===== src/rtl/ctrseq_pkg.sv =====
// Shared definitions for the counter sequencer: FSM state encoding and
// default sizes of the step table.
package ctrseq_pkg;

    localparam int MODE_W_DEF    = 4;
    localparam int DUR_W_DEF     = 8;
    localparam int NUM_STEPS_DEF = 4;
    localparam int STEP_W        = $clog2(NUM_STEPS_DEF);

    typedef enum logic [1:0] {
        IDLE = 2'd0,
        LOAD = 2'd1,
        RUN  = 2'd2,
        FIN  = 2'd3
    } state_t;

endpackage


===== src/rtl/counter_sequencer_if.sv =====
// Host/counter-facing signal bundle of the counter sequencer.
// Optional CTRSEQ_LOOP_EN adds the Loop request bit.
interface counter_sequencer_if #(
    parameter int MODE_W    = ctrseq_pkg::MODE_W_DEF,
    parameter int DUR_W     = ctrseq_pkg::DUR_W_DEF,
    parameter int NUM_STEPS = ctrseq_pkg::NUM_STEPS_DEF
) ();
    localparam int SW = $clog2(NUM_STEPS);

    logic              Start;
    logic              Abort;
    logic              Cfg_We;
    logic [SW-1:0]     Cfg_Addr;
    logic [MODE_W-1:0] Cfg_Mode;
    logic [DUR_W-1:0]  Cfg_Dur;
    logic [SW:0]       Cfg_Num;
`ifdef CTRSEQ_LOOP_EN
    logic              Loop;
`endif
    logic [MODE_W-1:0] Ctr_Mode;
    logic              Ctr_Enable;
    logic              Ctr_nClear;
    logic              Busy;
    logic              Done;
    logic [SW-1:0]     Step;

    // Host side: issues commands/config, observes status and counter controls.
    modport master (
`ifdef CTRSEQ_LOOP_EN
        output Loop,
`endif
        output Start, Abort, Cfg_We, Cfg_Addr, Cfg_Mode, Cfg_Dur, Cfg_Num,
        input  Ctr_Mode, Ctr_Enable, Ctr_nClear, Busy, Done, Step
    );

    // Sequencer side.
    modport slave (
`ifdef CTRSEQ_LOOP_EN
        input  Loop,
`endif
        input  Start, Abort, Cfg_We, Cfg_Addr, Cfg_Mode, Cfg_Dur, Cfg_Num,
        output Ctr_Mode, Ctr_Enable, Ctr_nClear, Busy, Done, Step
    );

endinterface


===== src/rtl/ctrseq_step_table.sv =====
// Step table: NUM_STEPS entries of (mode, duration). Synchronous write and
// clear, asynchronous read so the sequencer sees the current entry in LOAD.
module ctrseq_step_table #(
    parameter int MODE_W    = 4,
    parameter int DUR_W     = 8,
    parameter int NUM_STEPS = 4
) (
    input  logic                         Clk,
    input  logic                         nReset,
    input  logic                         i_we,
    input  logic [$clog2(NUM_STEPS)-1:0] i_waddr,
    input  logic [MODE_W-1:0]            i_mode,
    input  logic [DUR_W-1:0]             i_dur,
    input  logic [$clog2(NUM_STEPS)-1:0] i_raddr,
    output logic [MODE_W-1:0]            o_mode,
    output logic [DUR_W-1:0]             o_dur
);
    localparam int SW = $clog2(NUM_STEPS);

    logic [MODE_W-1:0] w_mode_arr [NUM_STEPS];
    logic [DUR_W-1:0]  w_dur_arr  [NUM_STEPS];

    genvar gi;
    generate
        for (gi = 0; gi < NUM_STEPS; gi++) begin : g_entry
            logic [MODE_W-1:0] r_mode;
            logic [DUR_W-1:0]  r_dur;

            // Entry storage: cleared by reset, loaded when addressed by a write.
            always_ff @(posedge Clk) begin
                if (!nReset) begin
                    r_mode <= '0;
                    r_dur  <= '0;
                end else if (i_we && (i_waddr == SW'(gi))) begin
                    r_mode <= i_mode;
                    r_dur  <= i_dur;
                end
            end

            assign w_mode_arr[gi] = r_mode;
            assign w_dur_arr[gi]  = r_dur;
        end
    endgenerate

    assign o_mode = w_mode_arr[i_raddr];
    assign o_dur  = w_dur_arr[i_raddr];

endmodule


===== src/rtl/counter_sequencer.sv =====
// Counter sequencer: walks the step table, clearing the counter, applying
// each step's mode and enabling it for the programmed number of cycles.
// Optional feature macro: CTRSEQ_LOOP_EN (repeat the sequence until Abort).
module counter_sequencer
    import ctrseq_pkg::*;
#(
    parameter int MODE_W    = MODE_W_DEF,
    parameter int DUR_W     = DUR_W_DEF,
    parameter int NUM_STEPS = NUM_STEPS_DEF
) (
    input  logic                Clk,
    input  logic                nReset,
    counter_sequencer_if.slave  bus
);
    localparam int SW    = $clog2(NUM_STEPS);
    localparam int NUM_W = SW + 1;

    state_t            r_state;
    state_t            w_state_next;
    logic [SW-1:0]     r_step;
    logic [NUM_W-1:0]  r_num;
    logic [DUR_W-1:0]  r_rem;
    logic [MODE_W-1:0] r_mode;

    logic [MODE_W-1:0] w_rd_mode;
    logic [DUR_W-1:0]  w_rd_dur;
    logic              w_start_ok;
    logic              w_last;
    logic              w_loop;
    logic              w_dur_zero;
    logic              w_rem_one;
    logic [SW-1:0]     w_next_step;
    logic [NUM_W-1:0]  w_num_clamped;

    ctrseq_step_table #(
        .MODE_W    (MODE_W),
        .DUR_W     (DUR_W),
        .NUM_STEPS (NUM_STEPS)
    ) u_table (
        .Clk     (Clk),
        .nReset  (nReset),
        .i_we    (bus.Cfg_We && (r_state == IDLE)),
        .i_waddr (bus.Cfg_Addr),
        .i_mode  (bus.Cfg_Mode),
        .i_dur   (bus.Cfg_Dur),
        .i_raddr (r_step),
        .o_mode  (w_rd_mode),
        .o_dur   (w_rd_dur)
    );

    assign w_start_ok    = bus.Start && !bus.Abort && (bus.Cfg_Num != '0);
    assign w_num_clamped = (bus.Cfg_Num > NUM_W'(NUM_STEPS)) ? NUM_W'(NUM_STEPS) : bus.Cfg_Num;
    assign w_last        = ({1'b0, r_step} == (r_num - 1'b1));
    assign w_dur_zero    = (w_rd_dur == '0);
    assign w_rem_one     = (r_rem == DUR_W'(1));
    // After the last step either wrap to step 0 (looping) or hold for FIN.
    assign w_next_step   = w_last ? (w_loop ? '0 : r_step) : (r_step + 1'b1);

`ifdef CTRSEQ_LOOP_EN
    logic r_loop;

    // Loop request is latched together with an accepted Start.
    always_ff @(posedge Clk) begin
        if (!nReset)
            r_loop <= 1'b0;
        else if ((r_state == IDLE) && w_start_ok)
            r_loop <= bus.Loop;
    end

    assign w_loop = r_loop;
`else
    assign w_loop = 1'b0;
`endif

    // State register.
    always_ff @(posedge Clk) begin
        if (!nReset)
            r_state <= IDLE;
        else
            r_state <= w_state_next;
    end

    // Next-state logic; Abort overrides every other transition.
    always_comb begin
        w_state_next = r_state;
        if (bus.Abort) begin
            w_state_next = IDLE;
        end else begin
            case (r_state)
                IDLE: if (w_start_ok) w_state_next = LOAD;
                LOAD: begin
                    if (w_dur_zero)
                        w_state_next = (w_last && !w_loop) ? FIN : LOAD;
                    else
                        w_state_next = RUN;
                end
                RUN: begin
                    if (w_rem_one)
                        w_state_next = (w_last && !w_loop) ? FIN : LOAD;
                end
                FIN:     w_state_next = IDLE;
                default: w_state_next = IDLE;
            endcase
        end
    end

    // Step index, step count and remaining-cycle counter.
    always_ff @(posedge Clk) begin
        if (!nReset) begin
            r_step <= '0;
            r_num  <= '0;
            r_rem  <= '0;
        end else if (bus.Abort) begin
            r_step <= '0;
        end else begin
            case (r_state)
                IDLE: begin
                    if (w_start_ok) begin
                        r_step <= '0;
                        r_num  <= w_num_clamped;
                    end
                end
                LOAD: begin
                    r_rem <= w_rd_dur;
                    if (w_dur_zero)
                        r_step <= w_next_step;
                end
                RUN: begin
                    r_rem <= r_rem - 1'b1;
                    if (w_rem_one)
                        r_step <= w_next_step;
                end
                default: r_step <= '0;
            endcase
        end
    end

    // Mode is captured in LOAD (even on Abort) so it persists afterwards.
    always_ff @(posedge Clk) begin
        if (!nReset)
            r_mode <= '0;
        else if (r_state == LOAD)
            r_mode <= w_rd_mode;
    end

    // Outputs decoded from the state register and registered datapath.
    always_comb begin
        bus.Ctr_Enable = (r_state == RUN);
        bus.Ctr_nClear = (r_state != LOAD);
        bus.Busy       = (r_state != IDLE);
        bus.Done       = (r_state == FIN);
        bus.Step       = r_step;
        bus.Ctr_Mode   = (r_state == LOAD) ? w_rd_mode : r_mode;
    end

endmodule


===== src/flat_wrapper.sv =====
// flat-port wrapper written by rule: the top's interface ports become plain ports
module counter_sequencer_flat import ctrseq_pkg::*;
#(
    parameter int MODE_W    = MODE_W_DEF,
    parameter int DUR_W     = DUR_W_DEF,
    parameter int NUM_STEPS = NUM_STEPS_DEF
)
  (Clk, nReset, bus_Start, bus_Abort, bus_Cfg_We, bus_Cfg_Addr, bus_Cfg_Mode, bus_Cfg_Dur, bus_Cfg_Num, bus_Ctr_Mode, bus_Ctr_Enable, bus_Ctr_nClear, bus_Busy, bus_Done, bus_Step);
  counter_sequencer_if #(.MODE_W(MODE_W), .DUR_W(DUR_W), .NUM_STEPS(NUM_STEPS)) bus_i ();
  input  logic Clk;
  input  logic nReset;
  input wire logic [$bits(bus_i.Start)-1:0] bus_Start;
  input wire logic [$bits(bus_i.Abort)-1:0] bus_Abort;
  input wire logic [$bits(bus_i.Cfg_We)-1:0] bus_Cfg_We;
  input wire logic [$bits(bus_i.Cfg_Addr)-1:0] bus_Cfg_Addr;
  input wire logic [$bits(bus_i.Cfg_Mode)-1:0] bus_Cfg_Mode;
  input wire logic [$bits(bus_i.Cfg_Dur)-1:0] bus_Cfg_Dur;
  input wire logic [$bits(bus_i.Cfg_Num)-1:0] bus_Cfg_Num;
  output wire logic [$bits(bus_i.Ctr_Mode)-1:0] bus_Ctr_Mode;
  output wire logic [$bits(bus_i.Ctr_Enable)-1:0] bus_Ctr_Enable;
  output wire logic [$bits(bus_i.Ctr_nClear)-1:0] bus_Ctr_nClear;
  output wire logic [$bits(bus_i.Busy)-1:0] bus_Busy;
  output wire logic [$bits(bus_i.Done)-1:0] bus_Done;
  output wire logic [$bits(bus_i.Step)-1:0] bus_Step;
  assign bus_i.Start = bus_Start;
  assign bus_i.Abort = bus_Abort;
  assign bus_i.Cfg_We = bus_Cfg_We;
  assign bus_i.Cfg_Addr = bus_Cfg_Addr;
  assign bus_i.Cfg_Mode = bus_Cfg_Mode;
  assign bus_i.Cfg_Dur = bus_Cfg_Dur;
  assign bus_i.Cfg_Num = bus_Cfg_Num;
  assign bus_Ctr_Mode = bus_i.Ctr_Mode;
  assign bus_Ctr_Enable = bus_i.Ctr_Enable;
  assign bus_Ctr_nClear = bus_i.Ctr_nClear;
  assign bus_Busy = bus_i.Busy;
  assign bus_Done = bus_i.Done;
  assign bus_Step = bus_i.Step;
  counter_sequencer #(.MODE_W(MODE_W), .DUR_W(DUR_W), .NUM_STEPS(NUM_STEPS)) u_core (.Clk(Clk), .nReset(nReset), .bus(bus_i));
endmodule

===== config.mk =====
export PLATFORM = ihp-sg13g2
export DESIGN_NAME = counter_sequencer_flat
export DESIGN_NICKNAME = d
export VERILOG_FILES = /design/src/rtl/ctrseq_pkg.sv /design/src/rtl/counter_sequencer_if.sv /design/src/rtl/ctrseq_step_table.sv /design/src/rtl/counter_sequencer.sv /design/src/flat_wrapper.sv
export SDC_FILE = /design/constraint.sdc
export NUM_CORES = 1
export LEC_CHECK = 0
export BUFFER_PORTS_ARGS = -buffer_cell sg13g2_buf_2
export CORE_ASPECT_RATIO = 0.5
export CORE_MARGIN = 20
export CORE_UTILIZATION = 45
export DETAILED_ROUTE_END_ITERATION = 16
export GPL_ROUTABILITY_DRIVEN = 0
export HOLD_SLACK_MARGIN = 0.03
export PLACE_DENSITY = 0.7
export SKIP_LAST_GASP = 1
export SYNTH_ARGS = -nofsm -noshare
export SYNTH_HDL_FRONTEND = slang
export SYNTH_SLANG_ARGS = --single-unit

===== constraint.sdc =====
create_clock -name Clk -period 1.8 [get_ports Clk]
set_input_delay 0.27 -clock Clk [delete_from_list [all_inputs] [get_ports Clk]]
set_output_delay 0.27 -clock Clk [all_outputs]
set_load 0.1 [all_outputs]

-- After elaboration in Yosys (flattened, before gate mapping)
Cells that the tools add are included.
- $add $sub $neg: 3
- $lt $le $gt $ge: 2
- equality and inequality tests: 12
- multiplexer cells: 19
- bitwise gates (word level): 3
- reduce and logical (&&, ||, !) cells: 19
- operator list (operator ; number):
    binary-select mux 8 bit (select 2 bit) ; 1
    two-way mux 2 bit ; 8
    two-way mux 8 bit ; 2
    one-hot mux 8 bit (2 select lines) ; 1
    two-way mux 4 bit ; 3
    binary-select mux 4 bit (select 2 bit) ; 1
    == test 2 bit (second input constant) ; 4
    == test 8 x 1 -> 1 bit (second input constant) ; 1
    zero test 8 bit ; 1
    != test 2 x 1 -> 1 bit (second input constant) ; 4
    one-hot mux 2 bit (4 select lines) ; 1
    subtractor 8 x 1 -> 8 bit (second input constant) ; 1
    logical AND 1 bit ; 7
    one-hot mux 2 bit (3 select lines) ; 1
    AND reduction 3 bit ; 2
    == test 2 x 1 -> 1 bit (second input constant) ; 2
    zero test 2 bit ; 2
    AND reduction 2 bit ; 2
    nonzero test 2 bit ; 2
    == test 2 x 3 -> 1 bit ; 1
    greater-or-equal comparator 3 bit (second input constant) ; 1
    greater-than comparator 3 bit (second input constant) ; 1
    two-way mux 3 bit ; 1
    NOT 2 -> 3 bit ; 1
    other kinds (6) ; 7
- bits in registers: 67
- input port bits: 22

-- Depth between registers and ports, before layout
Gate-level depths: netlist (run 1).
- word-level depth: 7
- gate-level depth with buffers: 8

-- By module
A second synthesis (run 1) with hierarchy kept.
- cells, all modules: 344
- area, all modules: 6430.1 sq um
- by module, submodules not included (module ; times used ; cells an instance ; area each (sq um)):
    ctrseq_step_table ; 1 ; 206 ; 4296.5
    counter_sequencer ; 1 ; 138 ; 2133.6

-- Worst setup path before layout (run 1)
OpenSTA, ideal clock, no wires.
- path type: register to register
- from: register u_core.r_step[0] (netlist: u_core.bus.Step[0])
- to: register u_core.r_mode[0]
- setup time: 0.120 ns
- data arrival time: 1.474 ns
- required time: 1.680 ns
- path slack: 0.205 ns
- stages on the path, launching flop included: 6
- path buffers: 2
- clock period less this slack: 1.595 ns
- cell sequence: dfrbpq_1 buf_16 buf_16 mux4_1 mux2_1 and2_1
- word-level cells in the longest chain between the ends: 5
- ends and longest elaborated chain (item ; RTL line ; source):
    from (decl) ; counter_sequencer.sv:20 ; logic [SW-1:0] r_step;
    from (signal assigned) ; counter_sequencer.sv:126 ; r_step <= w_next_step;
    from (signal assigned) ; counter_sequencer.sv:131 ; r_step <= w_next_step;
    NOT 2 -> 3 bit (not written as such) ; ctrseq_step_table.sv:45 ; assign o_mode = w_mode_arr[i_raddr];
    binary-select mux 4 bit (select 2 bit) ; ctrseq_step_table.sv:45 ;
    two-way mux 4 bit (not written as such) (2 in series) ; ctrseq_step_table.sv:45 ;
    two-way mux 4 bit ; - ;
    via bus_Ctr_Mode[0] ; flat_wrapper.sv:19 ; output wire logic [$bits(bus_i.Ctr_Mode)-1:0] bus_Ctr_Mode;
    to (signal assigned) ; counter_sequencer.sv:143 ; r_mode <= w_rd_mode;
    to (decl) ; counter_sequencer.sv:23 ; logic [MODE_W-1:0] r_mode;
The timed path passes the listed nets, and every way through them passes these cells. The select of a mux whose other input is x is not followed.
A chain may end at the register's enable or synchronous reset.

-- Worst setup path in the final report (run 1)
- from: register u_core.r_step[0] (netlist: u_core.bus.Step[0])
- to: output bus_Ctr_Mode[3]
- word-level cells in the longest chain between the ends: 5
- ends and longest elaborated chain (item ; RTL line ; source):
    NOT 2 -> 3 bit (not written as such) ; ctrseq_step_table.sv:45 ;
    binary-select mux 4 bit (select 2 bit) ; ctrseq_step_table.sv:45 ;
    two-way mux 4 bit (not written as such) (2 in series) ; ctrseq_step_table.sv:45 ;
    two-way mux 4 bit ; counter_sequencer.sv:153 ; bus.Ctr_Mode = (r_state == LOAD) ? w_rd_mode : r_mode;
    to (decl) ; flat_wrapper.sv:19 ;
Every way passes these cells. The select of a mux whose other input is x is not followed.

==> results of run 1 <==
[cells by family after synthesis]
group / count (synthesis) / share of synthesized area
compound gates: 28 / 0.0443
xor+xnor: 1 / 0.00223
buf+inv: 24 / 0.0432
flops: 67 / 0.504
mux: 70 / 0.232
other cells: 1 / 0.00111
simple gates: 118 / 0.173
[report_power, final]
group	internal [uW]	switching [uW]
sequential	2070	15.7
combinational	105	108
clock	1350	548
total	3520	671
[area by class of cell]
class                      instances  area [sq um]  share of cell area
clock buffer                      17           749              0.0933
timing repair buffer              53           468              0.0583
clock inverter                    13          70.8             0.00881
inverter                           6          32.7             0.00407
tie                               67           486              0.0606
multi-input combinational        217          2940               0.366
sequential                        67          3280               0.409
[critical path, delay by kind of cell, from the launching register on]
family / cells / cell delay [ns]
muxes: 2 / 0.41
DFF: 1 / 0.28
buffers and inverters: 2 / 0.45
[state kept, by name (all words and copies together) (netlist names)]
register / cells
u_core.u_table.g_entry.r_mode: 16
u_core.u_table.g_entry.r_dur: 32
u_core.r_rem: 8
u_core.r_state: 2
u_core.r_num: 3
u_core.r_mode: 4
u_core.bus.Step: 2
[synthesized netlist by cell type (all sizes together), types with 3 or more instances]
cell type / count / share of area
a21o: 4 / 0.0078
a21oi: 3 / 0.0042
a22oi: 8 / 0.013
and2: 56 / 0.078
buf: 18 / 0.038
dfrbpq: 67 / 0.50
inv: 6 / 0.0050
mux2: 58 / 0.16
mux4: 12 / 0.070
nand2: 8 / 0.0089
nand2b: 4 / 0.0056
nand3b: 6 / 0.012
nand4: 3 / 0.0050
nor2: 12 / 0.014
nor2b: 13 / 0.019
nor3: 5 / 0.0092
nor4: 5 / 0.012
o21ai: 12 / 0.017
[metal layers]
metal	wire length, microns	GRT usage	share of wire
Metal2	5930	0.148	0.53
Metal3	5030	0.0988	0.45
Metal4	204	0	0.018
Metal5	0	0	0
[metrics by stage]
stage                util  setup WS (ns)  area [sq um]  std cells
global placement    0.535          0.378          7210        410
CTS                 0.595         0.0460          8030        440
floorplan               -          0.205          6990        375
finish              0.595         0.0924          8030        440
detailed placement  0.535          0.354          7210        410
global route        0.595         0.0173          8030        440
[worst min path at each step]
| stage | from | end | slack, ns | cells past startpoint |
|---|---|---|---|---|
| after floorplan | u_core.r_rem[5]$_SDFFE_PN0P_ | u_core.r_rem[5]$_SDFFE_PN0P_ | 0.28 | 2 |
| after global placement | u_core.r_rem[5]$_SDFFE_PN0P_ | u_core.r_rem[5]$_SDFFE_PN0P_ | 0.31 | 2 |
| after detailed placement | u_core.r_rem[4]$_SDFFE_PN0P_ | u_core.r_rem[4]$_SDFFE_PN0P_ | 0.32 | 2 |
| after CTS | nReset | u_core.r_rem[2]$_SDFFE_PN0P_ | 0.17 | 2 |
| after global routing | nReset | u_core.r_rem[2]$_SDFFE_PN0P_ | 0.19 | 2 |
| final | nReset | u_core.r_rem[2]$_SDFFE_PN0P_ | 0.20 | 2 |
==> results.txt, run 1 <==
The count of final hold-check violations was 0. By startpoint and endpoint, the worst setup path is classified as register to output port. The slack of the worst reg-to-reg path is 0.35 ns. The endpoint identified for the worst register-to-register timing path is u_core.bus.Step[0]$_SDFFE_PP0P_.

The number of iterations in the first detailed-routing pass came out at 4. The count of hold-fix buffers inserted at cts is 0. The number of warning messages in the yosys log is 1.

In the final layout, the share of cells above drive strength 1 is 0.132. The initial cell density of the core came out at 0.483. The total power consumption of the routed design is between 4000 and 5000 uW. For this run, the slowest stage of the critical path takes 0.28 ns. The worst hold path belongs to the class input pin to register. The time the worst path needs with I/O delays and setup came out at around 1.7 ns.

The total length of routed wires is 11200 microns. The number of DRC markers in iteration 0 came out at approximately 190. Pin placement for this block handled 32 I/O pins. The number of max-slew violations in the final report came out at 0.

The post-synthesis cell area is 6510 sq um. Across the run, the number of max-cap violations was 0. Setup repair after global routing left no endpoint under its margin. The number of setup buffers added after CTS is 0. The depth of the worst register-to-register path is 6. In this run the core area contains 21 standard-cell rows.

The height of the chip came out at roughly 130 microns. The worst supply voltage drop on vdd is 0.00466 V. The number of tap cells inserted is 0. The post-synthesis average cell area is ~21 sq um. The largest net degree at the start of global routing is 17. The insertion delay of the later-clocked pin in the worst-skew pair came out at 0.29 ns. Walking the worst path, the cells encountered are buf_1, mux4_1, mux2_1, buf_2.

The number of CTS-inserted buffers came out at 17. Once detailed placement completed, the half-perimeter wirelength came to between 8000 and 9000 microns. The flow ran to the end, but the final reports show violations. The count of instances resized after the clock tree is built came out at 0.

The share of the Yosys chip area taken by registers is 0.504. The die width came out at roughly 210 microns. The clock root buffer is sg13g2_buf_8. The via count of the first global-routing pass is around 2700. The global-route congestion overflow total is 0.

The total vias in the final route is between 2000 and 3000. The filler cells instantiated in the layout total between 600 and 700. The reported leakage power came out at roughly 0.40 uW. Relative to the synthesized area, the layout overhead comes to 23.3%. The number of unique standard cell types used by synthesis is 32. The synthesized design contains between 60 and 70 register bits. The clock drives between 60 and 70 sinks. The via density per instance is 5.75. On the critical path, the stage with the largest delay is an instance of sg13g2_dfrbpq_1. Leaving out fill and tap cells, the most frequent cells in the layout are sg13g2_dfrbpq_1 (67), sg13g2_tiehi (67), sg13g2_mux2_1 (58), sg13g2_and2_1 (56), sg13g2_buf_2 (33). After floorplanning, the core was sized to cover between 10000 and 15000 sq um.

The launch point of the worst reg-to-reg path is u_core.bus.Step[0]$_SDFFE_PP0P_. The type of element launching the critical path is a register. Timing would allow up to 586 MHz. The final reports fail on max-fanout violations. The combined global-route utilization of all metal layers is 0.0602. The post-detailed-route count of antenna-violating nets is 0. For this design the ratio of total power to cell area is around 520 nW/um^2. The first global-routing pass estimated 17800 microns of wire. The repair_antennas step left the layout with diodes totalling 0. The final hold slack is 0.195 ns.

The worst slew slack as a fraction of its limit is 0.874. The clock passes through at most 2 buffers. The net count reported at finish is around 450.

The start point of the critical path is u_core.bus.Step[0]$_SDFFE_PP0P_. STA classifies the critical path endpoint as an output port. The aggregate negative setup slack came out at 0 ns. The clock tree skew after final layout came out at 0.00435 ns. The die area came out at around 26000 sq um. The number of antenna violations at the first check in global routing came out at 0.

Data on the critical path is required at its endpoint by between 1.5 and 2 ns. The number of buffers inserted by port buffering came out at 31. The dominant register cell in the synthesized netlist is sg13g2_dfrbpq_1. The number of setup violations in the final report came out at 0. TritonCTS built the clock tree. The critical path data arrival time is between 1 and 1.5 ns.

The actual transition at the worst max-transition pin is roughly 0.32 ns. The CTS clock-pin slew for the worst setup and hold paths came out at 0.03 ns. The highest fanout seen on the critical path came out at 8.

The final critical-path share of the clock period is 0.949. Synthesis produced a netlist whose cell count is just over 300. The total number of H-tree levels came out at 4. The max-fanout violation count came out at 1. The routed length per instance is 25.4 microns.

The detailed-route DRC error count came out at 0. The critical path ends at bus_Ctr_Mode[3].
No activity file was read; power rests on OpenSTA's default activity.
==> inputs of run 2 (changes only) <==
ABC_AREA = 1   (was not set)
PLACE_DENSITY = 0.71   (was 0.7)
==> run 2 against run 1 <==
Net effect:
- the run still ends with max-fanout violations unresolved
- largest power group unchanged
- combinational power rose by 32%
- count of clock-buffer cells in the layout unchanged
- clock power about the same
- clock skew fell by 0.0011 ns
- highest routed layer unchanged
- critical path depth increased by 4
- critical endpoint is now bus_Ctr_Mode[0]
- synthesized cell count up 36%
==> results.txt, run 2 <==
The flow ran to the end, but the final reports show violations. The final reports fail on max-fanout violations. The kind of critical path is register to output port. The sequential fraction of the synthesis area came out at 0.520 (+0.0155).

The global-route congestion overflow total came out at 0 (unchanged). The final critical-path share of the clock period is 0.927 (-0.0217). The library cell used most frequently in the layout, excluding fill and tap cells, is sg13g2_nand2_1. The number of tap cells inserted came to 0 (unchanged). The actual transition at the worst max-transition pin is 0.220 ns (-0.0974 ns). The clock tree skew after final layout is 0.00326 ns (-0.00109 ns). The count of final hold-check violations came to 0 (unchanged). The area of the placeable core is 13300 sq um (-1.7%).

The number of filler cells placed in the layout came to 699 (+5.7%). The wire length of the first global-routing pass came out at 19500 microns (+9.3%). The largest net degree at the start of global routing is 17 (unchanged).

The Metal3 wire length is 6040 microns (+20%). The highest fanout seen on the critical path came out at 8 (unchanged). In this run the worst setup path begins at u_core.bus.Step[1]$_SDFFE_PP0P_. The time the worst path needs with I/O delays and setup is 1.67 ns (-0.0391 ns). The initial cell density of the core is 0.476 (-0.00632).

The number of warning messages in the yosys log is 1 (unchanged). The number of max-slew violations in the final report is 0 (unchanged). The type of destination of the critical path is an output port.

The post-synthesis cell count is 420 (+36%). The total buffers and inverters traversed by the critical path came to 4 (+2). The routed length per instance came out at 21.5 microns (-15%). The achievable frequency is 599 MHz (+2.3%). The pre-CTS worst setup slack is 0.261 ns (-0.0932 ns).

The cell area power density is 534 nW/um^2 (+2.3%). The post-layout instance count excluding filler cells was 562 (+28%). By instance count, the cell type seen most on the critical path is sg13g2_o21ai_1. The CTS clock-pin slew for the worst setup and hold paths is 0.03 ns (about the same). The maximum number of buffers from clock root to sink is 2 (unchanged).

The number of iterations in the first detailed-routing pass is 4 (unchanged). The number of antenna violations at the first check in global routing is 0 (unchanged). The post-route Metal2 wirelength is 5900 microns (-0.39%). The worst register-to-register path begins at u_core.r_state[0]$_SDFFE_PP0P_. sg13g2_dfrbpq_1 takes more of the synthesized area than any other cell.

The combined global-route utilization of all metal layers came out at 0.0663 (+0.00610). The slack of the worst reg-to-reg path is 0.26 ns (-0.09 ns). The number of sinks driven by the clock tree is 67 (unchanged). The count of maximum capacitance violations is 0 (unchanged). The signed area change from the synthesized netlist to the final layout came out at 27.7%. The die width came out at 208 microns (-1.2%). The number of buffers inserted by port buffering is 31 (unchanged). The post-synthesis cell area came out at 6320 sq um (-3.0%). The fraction of the core area covered by cells at the end of the flow is 0.609 (+0.0133).

The required time at the endpoint of the critical path is 1.53 ns (about the same). The total length of routed wires is 12100 microns (+8.3%). The largest individual stage delay along the critical path comes from the cell sg13g2_dfrbpq_1. The kind of cell adding the most delay to the critical path is buffers and inverters. The top cell types in the final layout, fill and taps aside, are sg13g2_nand2_1 (81), sg13g2_o21ai_1 (70), sg13g2_a21oi_1 (70), sg13g2_tiehi (67), sg13g2_dfrbpq_1 (66). The Metal4 wire length came out at 149 microns (-27%). The fraction of final layout cells sized beyond drive strength 1 is 0.125 (-0.00726). The top-level port count is 32 (unchanged). The register ranked first by flip-flop count is u_core.u_table.g_entry.r_dur. The count of inserted antenna diode cells was 0 (unchanged). The die area came out at 25700 sq um (-2.2%).

Setup repair after global routing left no endpoint under its margin. The via count of the first global-routing pass is 3291 (+21%). The aggregate negative setup slack is 0 ns (unchanged). The detailed-route DRC error count is 0 (unchanged).

The register bit count reported by yosys was 67 (unchanged). The tree is rooted in a sg13g2_buf_8. The number of DRC markers in iteration 0 is 151 (-20%).

Yosys instantiated no cell more often than sg13g2_nand2_1. The endpoint of the most critical setup path is bus_Ctr_Mode[0]. The via density per instance was 5.46 (-5.0%). The commonest cells after synthesis are sg13g2_nand2_1 (83), sg13g2_a21oi_1 (70), sg13g2_o21ai_1 (70). The clock tree from TritonCTS is built.

The kind of path behind the tightest hold check is input pin to register. The post-detailed-route count of antenna-violating nets came out at 0 (unchanged). The worst supply voltage drop on vdd is 0.00390 V (-16%). The critical path data arrival time was 1.40 ns (-0.04 ns). The number of flip-flops under the largest register name is 32 (unchanged).

The detailed placement HPWL is 9180 microns (+9.8%). The beginning of the worst hold path is bus_Cfg_Num[1]. The top cell type's share of synthesized area came out at 0.520 (+0.0155). The post-synthesis average cell area is 15.0 sq um (-29%). The total number of H-tree levels came out at 4 (unchanged). The insertion delay of the later-clocked pin in the worst-skew pair is 0.29 ns (about the same). The total power consumption of the routed design was 4310 uW (+2.8%). The number of unique standard cell types used by synthesis came out at 27 (-16%).

The endpoint identified for the worst register-to-register timing path is u_core.u_table.g_entry[2].r_dur[2]$_SDFFE_PN0P_. The floorplan row count came out at 21 (unchanged). The total vias in the final route came out at 3069 (+21%). The number of gates on the worst path with buffers counted is 8 (+4). The number of CTS-inserted buffers is 17 (unchanged). The number of placed instances, taps included came out at 531 (+30%). The max-fanout violation count is 1 (unchanged). The number of setup violations in the final report came to 0 (unchanged). The height of the chip is 124 microns (-1.0%). In the synthesized netlist the dominant register cell turns out to be sg13g2_dfrbpq_1. The final setup slack of the worst path came to 0.131 ns (+0.0391 ns). STA classifies the critical path startpoint as a register. Ranked by total cell area, the synthesized netlist is headed by sg13g2_dfrbpq_1 (52%), sg13g2_a21oi_1 (10%), sg13g2_o21ai_1 (10%). The net count reported at finish came out at 573 (+27%). The depth of the worst register-to-register path came out at 9 (+3). The largest stage delay on the critical path is 0.24 ns (-0.04 ns). The critical path goes through inv_2, buf_4, buf_1, o21ai_1, o21ai_1, nand2_2, nand2_1, buf_16. The worst slew slack as a fraction of its limit is 0.912 (+0.0388). In the final layout, the registers with the most flip-flops are u_core.u_table.g_entry.r_dur: 32 flops, u_core.u_table.g_entry.r_mode: 16 flops, u_core.r_rem: 8 flops. The reported leakage power came out at 0.373 uW (-6.6%).
==> run 2: cell count changes in the layout (fill, tap and decap cells not counted), sizes merged, moves of 6 or more <==
| cell | delta |
|---|---|
| a22oi | -8 |
| mux2 | -58 |
| nand3 | +21 |
| nor2 | +9 |
| inv | +33 |
| nor2b | -9 |
| buf | +15 |
| and2 | -54 |
| o21ai | +58 |
| nand3b | -6 |
| nand2 | +76 |
| a21oi | +68 |
| mux4 | -12 |
==> run 2: how the worst min path moves through the flow <==
stage	cells past startpoint	slack, ns	to
5_1_grt	3	0.15	u_core.r_num[1]$_SDFFE_PN0P_
3_5_place_dp	2	0.30	u_core.r_mode[3]$_SDFF_PN0_
2_1_floorplan	2	0.28	u_core.r_rem[7]$_SDFFE_PN0P_
6_report	3	0.16	u_core.r_num[1]$_SDFFE_PN0P_
4_1_cts	3	0.14	u_core.r_num[1]$_SDFFE_PN0P_
3_3_place_gp	2	0.30	u_core.r_mode[2]$_SDFF_PN0_
==> run 2: cells by family after synthesis <==
family          synth area share
buf+inv                   0.0790
xor+xnor                 0.00689
simple gates               0.181
flops                      0.520
compound gates             0.212
other cells              0.00115
==> run 2: layer usage <==
metal / share of wire / GRT usage / vias up
Metal1: - / - / 1666
Metal2: 0.49 / 0.144 / 1365
Metal3: 0.50 / 0.123 / 38
Metal4: 0.012 / 0 / 0
Metal5: 0 / 0 / -
==> run 2: worst register-to-register path: cells and delay by family, from the launching register on <==
kind,cells,stage delay (ns)
AOI/OAI and AO/OA,2,0.17
DFF,1,0.23
and+or+nand+nor,4,0.60
buffers and inverters,3,0.42
==> run 2: cell type report <==
class | count | area [sq um] | area share
sequential | 67 | 3280 | 0.407
clock inverter | 13 | 70.8 | 0.00877
inverter | 39 | 229 | 0.0283
clock buffer | 17 | 749 | 0.0929
timing repair buffer | 68 | 715 | 0.0886
tie | 67 | 486 | 0.0603
multi-input combinational | 291 | 2540 | 0.314
==> run 2: report_power, final <==
part           switching (uW)  internal (uW)
sequential               30.5           2100
clock                     547           1350
combinational             185           95.5
==> run 2: per-stage QoR <==
step	hold WS, ns	instance area [sq um]
6_report	0.158	8070
2_1_floorplan	0.280	6800
3_5_place_dp	0.303	7230
5_1_grt	0.148	8070
3_3_place_gp	0.296	7230
4_1_cts	0.143	8050
==> run 2: what timing repair did <==
| item | in CTS | in global routing |
|---|---|---|
| resized for setup | 0 | 5 |
| hold buffers | 0 | 0 |
| setup endpoints to repair | 0 | 4 |
| setup buffers | 0 | 1 |
==> inputs of run 3 (changes only) <==
GPL_TIMING_DRIVEN = 0   (was not set)
==> run 3 against run 2 <==
Net effect:
- the flow still finishes with violations (max-fanout violations)
- count of clock-buffer cells in the layout unchanged
- utilization up 1.2 points
- total power is 0.52% higher
- wire length increased by 13%
- largest cell class unchanged
- largest power group unchanged
- highest routed layer unchanged
==> results.txt, run 3 (synthesis results as in run 2) <==
The flow ran to the end, but the final reports show violations. The checks that failed: max-fanout violations. The cell area after layout was 8240 sq um (+2.0%). The die area is 25700 sq um (unchanged). The number of CTS-inserted buffers is 17 (unchanged).

The number of sinks driven by the clock tree came out at 67 (unchanged). The wire length of the first global-routing pass is 21500 microns (+10%). The placed cell area is 7240 sq um (+0.13%). The combined global-route utilization of all metal layers was 0.0738 (+0.00749). The cell area power density was 526 nW/um^2 (-1.5%). The maximum number of buffers from clock root to sink is 2 (unchanged). The count of hold-fix buffers inserted at cts came out at 0 (unchanged). The max-fanout violation count was 1 (unchanged). The number of iterations in the first detailed-routing pass was 4 (unchanged).

The routed length per instance was 23.6 microns (+9.6%). The number of DRC markers in iteration 0 came to 126 (-17%). Ranked by flip-flop count, first place goes to u_core.u_table.g_entry.r_dur. The critical-path cell with the highest stage delay is sg13g2_dfrbpq_2. The global-route congestion overflow total came to 0 (unchanged). The reported leakage power came to 0.367 uW (-1.6%). The type of destination of the critical path is a register. The pre-CTS worst setup slack is -0.0167 ns (-0.277 ns). The insertion delay of the later-clocked pin in the worst-skew pair is 0.29 ns (about the same). The initial cell density of the core was 0.476 (unchanged). The cell sitting at the root of the clock tree is a sg13g2_buf_8. The count of inserted antenna diode cells came out at 0 (unchanged). The final critical-path share of the clock period is 0.900 (-0.0267). The area of the placeable core was 13300 sq um (unchanged). The final setup slack of the worst path is 0.180 ns (+0.0481 ns). The kind of critical path is register to register.

The number of flip-flops under the largest register name is 32 (unchanged). The via count of the first global-routing pass is 3337 (+1.4%). The number of setup violations in the final report is 0 (unchanged).

The floorplan row count is 21 (unchanged). The largest stage delay on the critical path is 0.20 ns (-0.04 ns). The actual transition at the worst max-transition pin came out at 0.248 ns (+0.0281 ns). The critical path data arrival time is 1.78 ns (+0.38 ns). The signal on the critical path passes through buf_2, buf_4, buf_4, nor2_1, o21ai_1, nand2_1, buf_1, buf_1, buf_1, buf_1, buf_1, buf_1, buf_1, buf_1, buf_1, a21oi_1. STA classifies the critical path startpoint as a register. The worst supply voltage drop on vdd is 0.00809 V (+110%).

The detailed-route DRC error count came out at 0 (unchanged). The die width came out at 208 microns (unchanged). The post-detailed-route count of antenna-violating nets is 0 (unchanged).

The required time at the endpoint of the critical path came out at 1.96 ns (+0.43 ns). The height of the chip is 124 microns (unchanged). The final hold slack is 0.162 ns (+0.00398 ns). The achievable frequency is 617 MHz (+3.0%). The number of tap cells inserted is 0 (unchanged). The number of antenna violations at the first check in global routing came out at 0 (unchanged). The clock tree from TritonCTS is built.

The cell that appears most often on the critical path is sg13g2_buf_1. The CTS clock-pin slew for the worst setup and hold paths is 0.03 ns (about the same). The highest fanout seen on the critical path came to 8 (unchanged). In this run the worst hold path is classified as input pin to register. The net count reported at finish is 590 (+3.0%).

The top-level port count came out at 32 (unchanged). The count of final hold-check violations was 0 (unchanged). The fraction of the core area covered by cells at the end of the flow is 0.621 (+0.0125). The signed area change from the synthesized netlist to the final layout came out at 30.4%. The fraction of final layout cells sized beyond drive strength 1 is 0.140 (+0.0153). The largest registers in the layout are u_core.u_table.g_entry.r_dur: 32 flops, u_core.u_table.g_entry.r_mode: 16 flops, u_core.r_rem: 8 flops. The count of maximum capacitance violations is 0 (unchanged). The total length of routed wires came to 13600 microns (+13%). The worst slew slack as a fraction of its limit is 0.901 (-0.0112). The time the worst path needs with I/O delays and setup came out at 1.62 ns (-0.0481 ns). The leading cell type in the layout, fill and taps excluded is sg13g2_nand2_1.

The number of buffers inserted by port buffering came out at 30 (-3.2%). The detailed placement HPWL came out at 10100 microns (+9.7%). The largest net degree at the start of global routing is 17 (unchanged). The via density per instance came to 5.55 (+1.6%). The clock tree skew after final layout came to 0.00552 ns (+0.00226 ns).

The total vias in the final route was 3212 (+4.7%). The total number of H-tree levels is 4 (unchanged). Leaving out fill and tap cells, the most frequent cells in the layout are sg13g2_nand2_1 (83), sg13g2_o21ai_1 (70), sg13g2_a21oi_1 (70), sg13g2_tiehi (67), sg13g2_dfrbpq_1 (66).

The number of max-slew violations in the final report came to 0 (unchanged).
==> run 3: where the power goes <==
part / switching, uW / internal [uW]
Combinational: 204 / 107
Clock: 545 / 1350
Sequential: 24.9 / 2100
==> run 3: worst paths after layout <==
kind	startpoint	endpoint	slack, ns	depth (start not counted)
setup / recovery	u_core.bus.Step[0]$_SDFFE_PP0P_	u_core.r_mode[3]$_SDFF_PN0_	0.18	16
hold / removal	bus_Cfg_Num[1]	u_core.r_num[1]$_SDFFE_PN0P_	0.16	3
setup reg to reg	u_core.bus.Step[0]$_SDFFE_PP0P_	u_core.r_mode[3]$_SDFF_PN0_	0.18	16
hold reg to reg	u_core.r_rem[7]$_SDFFE_PN0P_	u_core.r_rem[7]$_SDFFE_PN0P_	0.31	2
==> run 3: routing by layer <==
metal	global-route usage	vias up	wire length (microns)
Metal1	-	1709	-
Metal4	0.000689	0	444
Metal5	0	-	0
Metal3	0.126	75	6390
Metal2	0.174	1428	6810
==> run 3: layout make-up <==
cell class / instances / area (sq um)
plain buffers: 21 / 272
repair buffers: 64 / 611
tie cells: 67 / 486
fillers: 692 / 5020
clock buffers: 17 / 749
clock inverters: 13 / 70.8
flip-flops and latches: 67 / 3280
multi-input cells: 291 / 2530
inverters: 39 / 232
==> run 3: metrics by stage <==
step	power (uW)	std cells	setup TNS [ns]
after CTS	4350	580	0
after global routing	4450	579	-0.0141
after global placement	2420	516	0
after floorplan	2340	486	0
after detailed placement	2440	539	-0.0316
final	4330	579	0
==> run 3: critical path: cells and delay by family, from the launching register on <==
kind                   cells  cell delay (ns)
buffers and inverters     12             0.91
AO/OA/AOI/OAI              2             0.21
flip-flops                 1             0.20
AND/OR/NAND/NOR            2             0.16
==> run 3: repair_timing <==
action,in CTS,in global routing
gates resized for setup,13,7
setup buffers,11,0
pin swaps,5,2
setup endpoints to repair,4,5
